### src/rtl/mc_datapath_pkg.sv
// Shared types and constants for the multicycle datapath: FSM states,
// decoder control-word field positions, immediate and ALU operation codes.
package mc_datapath_pkg;

  typedef enum logic [2:0] {
    S_FETCH  = 3'd0,
    S_DECODE = 3'd1,
    S_EXEC   = 3'd2,
    S_MEM    = 3'd3,
    S_WB     = 3'd4
  } state_e;

  localparam int CTL_PCSRC     = 12;
  localparam int CTL_MEMTOREG  = 11;
  localparam int CTL_MEMWRITE  = 10;
  localparam int CTL_ALU_HI    = 9;
  localparam int CTL_ALU_LO    = 6;
  localparam int CTL_ALUSRC    = 5;
  localparam int CTL_IMM_HI    = 4;
  localparam int CTL_IMM_LO    = 3;
  localparam int CTL_REGWRITE  = 2;
  localparam int CTL_REGSRC_HI = 1;
  localparam int CTL_REGSRC_LO = 0;

  localparam logic [1:0] IMM_ZX8  = 2'b00;
  localparam logic [1:0] IMM_ZX12 = 2'b01;
  localparam logic [1:0] IMM_BR24 = 2'b10;
  localparam logic [1:0] IMM_NONE = 2'b11;

  localparam logic [3:0] ALU_ADD = 4'h0;
  localparam logic [3:0] ALU_SUB = 4'h1;
  localparam logic [3:0] ALU_AND = 4'h2;
  localparam logic [3:0] ALU_ORR = 4'h3;
  localparam logic [3:0] ALU_EOR = 4'h4;
  localparam logic [3:0] ALU_MOV = 4'h5;

  localparam logic [3:0] R15 = 4'd15;

endpackage

### src/rtl/mc_regfile.sv
// Architectural register file: two async read ports, one sync write port.
// Index 15 is not stored; it reads as PC+8 (modulo 2^PC_W), zero-extended.
module mc_regfile
  import mc_datapath_pkg::*;
#(
  parameter int DATA_W = 32,
  parameter int PC_W   = 13,
  parameter int NREGS  = 15
) (
  input  logic              clk,
  input  logic              rst,
  input  logic [3:0]        ra1_i,
  input  logic [3:0]        ra2_i,
  output logic [DATA_W-1:0] rd1_o,
  output logic [DATA_W-1:0] rd2_o,
  input  logic              we_i,
  input  logic [3:0]        wa_i,
  input  logic [DATA_W-1:0] wd_i,
  input  logic [PC_W-1:0]   pc_i
);

  logic [DATA_W-1:0] regs_q [NREGS];
  logic [PC_W-1:0]   pc_plus8;

  assign pc_plus8 = pc_i + PC_W'(8);

  always_ff @(posedge clk or posedge rst) begin
    if (rst) begin
      for (int i = 0; i < NREGS; i++) regs_q[i] <= '0;
    end else if (we_i && (wa_i != R15) && (int'(wa_i) < NREGS)) begin
      regs_q[wa_i] <= wd_i;
    end
  end

  always_comb begin
    rd1_o = '0;
    if (ra1_i == R15)               rd1_o = DATA_W'(pc_plus8);
    else if (int'(ra1_i) < NREGS)   rd1_o = regs_q[ra1_i];
  end

  always_comb begin
    rd2_o = '0;
    if (ra2_i == R15)               rd2_o = DATA_W'(pc_plus8);
    else if (int'(ra2_i) < NREGS)   rd2_o = regs_q[ra2_i];
  end

endmodule

### src/rtl/mc_datapath.sv
// Multicycle datapath: FETCH -> DECODE -> EXEC -> (MEM) -> WB over handshaked
// instruction and data ports; control word comes from an external decoder.
module mc_datapath
  import mc_datapath_pkg::*;
#(
  parameter int DATA_W   = 32,
  parameter int PC_W     = 13,
  parameter int NREGS    = 15,
  parameter int RESET_PC = 0
) (
  input  logic              clk,
  input  logic              rst,
  input  logic [12:0]       Control,
  output logic [19:0]       InstrControl,
  output logic [3:0]        ALUFlags,
  output logic              imem_req,
  output logic [PC_W-1:0]   imem_addr,
  input  logic [31:0]       imem_rdata,
  input  logic              imem_ready,
  output logic              dmem_req,
  output logic              dmem_we,
  output logic [DATA_W-1:0] dmem_addr,
  output logic [DATA_W-1:0] dmem_wdata,
  input  logic [DATA_W-1:0] dmem_rdata,
  input  logic              dmem_ready,
  output logic              instr_done
);

  localparam int MSB = DATA_W - 1;

  state_e            state_q;
  logic [PC_W-1:0]   pc_q;
  logic [31:0]       ir_q;
  logic [DATA_W-1:0] a_q, b_q, aluout_q, mdr_q;
  logic [3:0]        flags_q;

  logic              pcsrc, memtoreg, memwrite, alusrc, regwrite;
  logic [3:0]        alu_op;
  logic [1:0]        immsrc, regsrc;
  logic [3:0]        ra1, ra2;
  logic [DATA_W-1:0] rd1, rd2, ext_imm, src_b, result;
  logic [DATA_W-1:0] alu_res, br_imm;
  logic [DATA_W:0]   sum;
  logic              alu_c, alu_v;
  logic [PC_W-1:0]   pc_plus4;

  assign pcsrc    = Control[CTL_PCSRC];
  assign memtoreg = Control[CTL_MEMTOREG];
  assign memwrite = Control[CTL_MEMWRITE];
  assign alu_op   = Control[CTL_ALU_HI:CTL_ALU_LO];
  assign alusrc   = Control[CTL_ALUSRC];
  assign immsrc   = Control[CTL_IMM_HI:CTL_IMM_LO];
  assign regwrite = Control[CTL_REGWRITE];
  assign regsrc   = Control[CTL_REGSRC_HI:CTL_REGSRC_LO];

  assign ra1 = regsrc[0] ? R15 : ir_q[19:16];
  assign ra2 = regsrc[1] ? ir_q[15:12] : ir_q[3:0];

  mc_regfile #(
    .DATA_W (DATA_W),
    .PC_W   (PC_W),
    .NREGS  (NREGS)
  ) u_rf (
    .clk   (clk),
    .rst   (rst),
    .ra1_i (ra1),
    .ra2_i (ra2),
    .rd1_o (rd1),
    .rd2_o (rd2),
    .we_i  ((state_q == S_WB) && regwrite),
    .wa_i  (ir_q[15:12]),
    .wd_i  (result),
    .pc_i  (pc_q)
  );

  assign br_imm = {{(DATA_W-24){ir_q[23]}}, ir_q[23:0]};

  always_comb begin
    ext_imm = '0;
    case (immsrc)
      IMM_ZX8:  ext_imm = DATA_W'(ir_q[7:0]);
      IMM_ZX12: ext_imm = DATA_W'(ir_q[11:0]);
      IMM_BR24: ext_imm = br_imm << 2;
      default:  ext_imm = '0;
    endcase
  end

  assign src_b = alusrc ? ext_imm : b_q;

  // Unrecognised ALU codes fall back to ADD.
  always_comb begin
    sum     = '0;
    alu_res = '0;
    alu_c   = 1'b0;
    alu_v   = 1'b0;
    case (alu_op)
      ALU_SUB: begin
        sum     = {1'b0, a_q} + {1'b0, ~src_b} + (DATA_W+1)'(1);
        alu_res = sum[MSB:0];
        alu_c   = sum[DATA_W];
        alu_v   = (a_q[MSB] != src_b[MSB]) && (alu_res[MSB] != a_q[MSB]);
      end
      ALU_AND: alu_res = a_q & src_b;
      ALU_ORR: alu_res = a_q | src_b;
      ALU_EOR: alu_res = a_q ^ src_b;
      ALU_MOV: alu_res = src_b;
      default: begin
        sum     = {1'b0, a_q} + {1'b0, src_b};
        alu_res = sum[MSB:0];
        alu_c   = sum[DATA_W];
        alu_v   = (a_q[MSB] == src_b[MSB]) && (alu_res[MSB] != a_q[MSB]);
      end
    endcase
  end

  assign result   = memtoreg ? mdr_q : aluout_q;
  assign pc_plus4 = pc_q + PC_W'(4);

  always_ff @(posedge clk or posedge rst) begin
    if (rst) begin
      state_q  <= S_FETCH;
      pc_q     <= PC_W'(RESET_PC);
      ir_q     <= '0;
      a_q      <= '0;
      b_q      <= '0;
      aluout_q <= '0;
      mdr_q    <= '0;
      flags_q  <= '0;
    end else begin
      case (state_q)
        S_FETCH: begin
          if (imem_ready) begin
            ir_q    <= imem_rdata;
            state_q <= S_DECODE;
          end
        end
        S_DECODE: begin
          a_q     <= rd1;
          b_q     <= rd2;
          state_q <= S_EXEC;
        end
        S_EXEC: begin
          aluout_q <= alu_res;
          flags_q  <= {alu_res[MSB], (alu_res == '0), alu_c, alu_v};
          state_q  <= (memwrite || memtoreg) ? S_MEM : S_WB;
        end
        S_MEM: begin
          if (dmem_ready) begin
            if (memwrite) begin
              pc_q    <= pc_plus4;
              state_q <= S_FETCH;
            end else begin
              mdr_q   <= dmem_rdata;
              state_q <= S_WB;
            end
          end
        end
        S_WB: begin
          pc_q    <= pcsrc ? result[PC_W-1:0] : pc_plus4;
          state_q <= S_FETCH;
        end
        default: state_q <= S_FETCH;
      endcase
    end
  end

  // Reset parks the FSM in FETCH, so the fetch request is also gated by rst.
  assign imem_req     = (state_q == S_FETCH) && !rst;
  assign imem_addr    = pc_q;
  assign InstrControl = ir_q[31:12];
  assign ALUFlags     = flags_q;
  assign dmem_req     = (state_q == S_MEM);
  assign dmem_we      = (state_q == S_MEM) && memwrite;
  assign dmem_addr    = aluout_q;
  assign dmem_wdata   = b_q;
  assign instr_done   = (state_q == S_WB) ||
                        ((state_q == S_MEM) && dmem_ready && memwrite);

endmodule

### config.mk
export PLATFORM = ihp-sg13g2
export DESIGN_NAME = mc_datapath
export DESIGN_NICKNAME = d
export VERILOG_FILES = /design/src/rtl/mc_datapath_pkg.sv /design/src/rtl/mc_regfile.sv /design/src/rtl/mc_datapath.sv
export SDC_FILE = /design/constraint.sdc
export NUM_CORES = 2
export LEC_CHECK = 0
export BUFFER_PORTS_ARGS = -buffer_cell sg13g2_buf_4
export CORE_MARGIN = 20
export CORE_UTILIZATION = 39
export CTS_CLUSTER_SIZE = 7
export DETAILED_ROUTE_END_ITERATION = 8
export PLACE_DENSITY_LB_ADDON = 0.1
export SYNTH_ARGS = -nofsm -noshare
export SYNTH_HDL_FRONTEND = slang
export SYNTH_HIERARCHICAL = 1
export SYNTH_SLANG_ARGS = --single-unit
### constraint.sdc
create_clock -name clk -period 15.8 [get_ports clk]
set_clock_uncertainty 0.2 [all_clocks]
set_input_delay 2.37 -clock clk [delete_from_list [all_inputs] [get_ports clk]]
set_output_delay 2.37 -clock clk [all_outputs]
set_load 0.02 [all_outputs]
==> metrics.cfg <==
[run_status]
status=finished, violations left
violations=max-fanout violations

[cts]
cts_tree=built
ctsResizeCount=0
post-cts-setup-buffer-count=0
clock_latency_ns=0.37
path_clk_slew_ns=0.02
postCtsHoldBufs=0
cts-buffers-inserted=112
clock-root-buffer=buf_16
cts.path.max_buffers=3
cts_sinks=659
htree_levels=4

[setup_path]
path_delay_family=compound AO/OA/AOI/OAI gates
crit_required_ns=15.84
cp_cell_sequence=buf_4, buf_1, buf_1, buf_1, buf_1, and2_1, a21oi_1, buf_1, xnor2_1, nor4_2, a22oi_1, nand3_1, a21o_1, a21oi_2, a21o_2, nand4_1, o21ai_1, a21oi_2, a221oi_1, xor2_1, a221oi_1, o21ai_1, mux2_1
startpoint_type=primary input
worst-setup-path-type=primary input to register
worst-path-max-fanout=8
slowest_stage=a221oi_1
end_kind=register
cp.arrival_ns=6.43
worst-path-buf-inv=6
crit_top_cell=buf_1
cpPeakStageDelay_ns=0.52

[finish]
utilization_pct=42.5
area_growth_pct=7.37
finalNetCount=4047
n_antenna_cell=0
multi_input_area_sq_mm=0.0358
fill_cells=10900
seqCellArea_sq_mm=0.0323
drive_above_1_share_pct=8.67

[synthesis]
synthSimpleGateAreaFrac_pct=9.31
muxShareOfSynthArea_pct=28.2
synth_compound_area_share_pct=9.43
synth.distinct_cells=42
yosysSeqAreaShare_pct=43.5
ys_ff_latch=659
syn_nets=3745
syn_area_sq_mm=0.0743
ys_warn_count=4
synthFlopType=dfrbpq_1
synth_cells=3664
synth.avg_cell_area_sq_um=20.3
synth_comb_area_leader=multiplexers
synth-xor-area-share_pct=1.31

[floorplan]
io_pins=186
rows=114
core_area_sq_mm=0.188
dieWidth_microns=476
die_area_sq_mm=0.227
start_util_pct=39.6
die_h_microns=476
tapCellCount=0

[sta]
final_hold_viol_count=0
relSlewSlack_pct=60.2
drv_fanout=1
fmax_mhz=156
timing.final.crit_share_pct=40.5
tightest_slew_ns=0.997
drv_slew=0
grt_setup_unrepaired=no
timing.final.crit_period_ns=6.39
tns_ns=0
setup_viol=0

[global_route]
gr-usage-all-layers_pct=11.5
antenna_found_initial=1
grt_pass1_wl_microns=291000
grt_max_degree=17
grt_pass1_vias=31800
grt_remaining_overflow=0

[route]
wl_microns=207000
vias=31000
viasPerCell=7.82
avgRoutedWirePerCell_microns=52.2
drt_iter0_drc=2163
drc=0
drtPass1Iterations=5
detail-route-antenna-nets=0

[power_and_ir_drop]
peakVddDrop_v=0.00176
p_seq_share_pct=42.6
power_frac_comb_pct=34.2
pwr-share-clk_pct=23.2
switching_share_pct=29.5
p_per_area_mw_per_mm2=86.3
p_leak_nw=7280
p_int_w=0.00485
power.switching_w=0.00203

[flow_run]
maxCapViolations=0

[placement]
dp_hpwl_microns=164000
port_buffers=185
gp_congestion=0.535

[worst_hold_path]
hold_path_class=register to register

[cells by family (layout without fill, tap and decap cells)]
logic type                after synthesis  in the layout
DFF                                   659            659
AOI/OAI and AO/OA                     688            688
buffers and inverters                 530            833
muxes                                 927            927
xor gates and xnor gates               67             67
and+or+nand+nor                       793            793
[cell usage after synthesis, types with 46 or more instances]
| cell | n | share of area, % |
|---|---|---|
| mux2_1 | 721 | 18 |
| dfrbpq_1 | 659 | 43 |
| o21ai_1 | 306 | 3.7 |
| buf_1 | 259 | 2.5 |
| nand2_1 | 225 | 2.2 |
| mux4_1 | 206 | 11 |
| nor2_1 | 177 | 1.7 |
| a21oi_1 | 152 | 1.9 |
| a22oi_1 | 112 | 1.6 |
| buf_8 | 102 | 3.2 |
| and2_1 | 74 | 0.90 |
| a221oi_1 | 68 | 1.3 |
| nand3_1 | 60 | 0.73 |
| buf_2 | 58 | 0.71 |
| inv_1 | 52 | 0.38 |
| xnor2_1 | 49 | 0.96 |
| buf_4 | 46 | 0.90 |
[flip-flops by register name (all words and copies together) (netlist names)]
register,count
dmem_wdata,32
ir_q,32
ALUFlags,3
imem_addr,13
state_q,3
a_q,32
u_rf/regs_q,480
mdr_q,32
dmem_addr,32
[path summary, 6_finish.rpt]
path                                               from                           end  slack [ns]  cells past startpoint
max in group asynchronous                           rst  u_rf/regs_q[278]$_DFFE_PP0P_       11.39                      9
worst min-delay path            ALUFlags[2]$_DFFE_PP0P_       ALUFlags[2]$_DFFE_PP0P_        0.11                      2
worst max register to register      ir_q[1]$_DFFE_PP0P_       ALUFlags[2]$_DFFE_PP0P_       11.41                     16
worst max-delay path                         Control[5]     dmem_addr[31]$_DFFE_PP0P_        9.41                     23
worst min register to register  ALUFlags[2]$_DFFE_PP0P_       ALUFlags[2]$_DFFE_PP0P_        0.11                      2
min in group asynchronous                           rst         mdr_q[27]$_DFFE_PP0P_        2.10                      2
[metal layers]
metal	wire length [microns]	share of wire, %	track usage [%]
Metal5	136	0.066	0
Metal4	10400	5.0	0.925
Metal3	92800	45	18.6
Metal2	104000	50	27.5
[cell type report]
class / count / share of cell area, %
Clock buffer: 114 / 6.48
Sequential cell: 659 / 40.5
Clock inverter: 1 / 0.00682
Multi-Input combinational cell: 2475 / 44.9
Inverter: 57 / 0.414
Timing Repair Buffer: 661 / 7.70
[layout by cell type (no fill, tap or decap), drive strengths merged]
master,instances
a22oi,112
nor2,183
nor2b,49
or3,9
inv,58
and2,74
xnor2,49
or4,5
mux2,721
nand2,226
and3,12
nand4,18
mux4,206
nor3,49
xor2,18
or2,18
nand3b,13
dfrbpq,659
a21o,43
and4,11
buf,775
nand3,60
a221oi,68
o21ai,306
nor4,17
a21oi,159
nand2b,49
[power groups by stage]
stage / Sequential [W] / Combinational (W) / Clock (W)
CTS: 0.00294 / 0.00236 / 0.00159
detailed placement: 0.00295 / 0.00235 / 0
global route: 0.00296 / 0.00251 / 0.00166
floorplan: 0.00291 / 0.00174 / 0
global placement: 0.00294 / 0.00234 / 0
finish: 0.00293 / 0.00235 / 0.00160
[per-stage QoR]
step | instance area, sq um | total power (W) | std cells | setup WS (ns) | hold slack (ns)
after floorplan | 74300 | 0.00465 | 3664 | 4.96 | 0.0970
after global placement | 74600 | 0.00529 | 3852 | 9.27 | 0.106
after detailed placement | 74600 | 0.00530 | 3852 | 9.16 | 0.109
after CTS | 79800 | 0.00689 | 3967 | 9.63 | 0.116
after global routing | 79800 | 0.00714 | 3967 | 9.25 | 0.123
final | 79800 | 0.00688 | 3967 | 9.41 | 0.109
[worst min-delay path, delay by kind of cell, from the launching register on]
| family | cells | cell delay (ns) |
|---|---|---|
| AND/OR/NAND/NOR | 1 | 0.04 |
| flip-flops | 1 | 0.19 |
| AO/OA/AOI/OAI | 1 | 0.04 |
No activity file was read; power rests on OpenSTA's default activity.
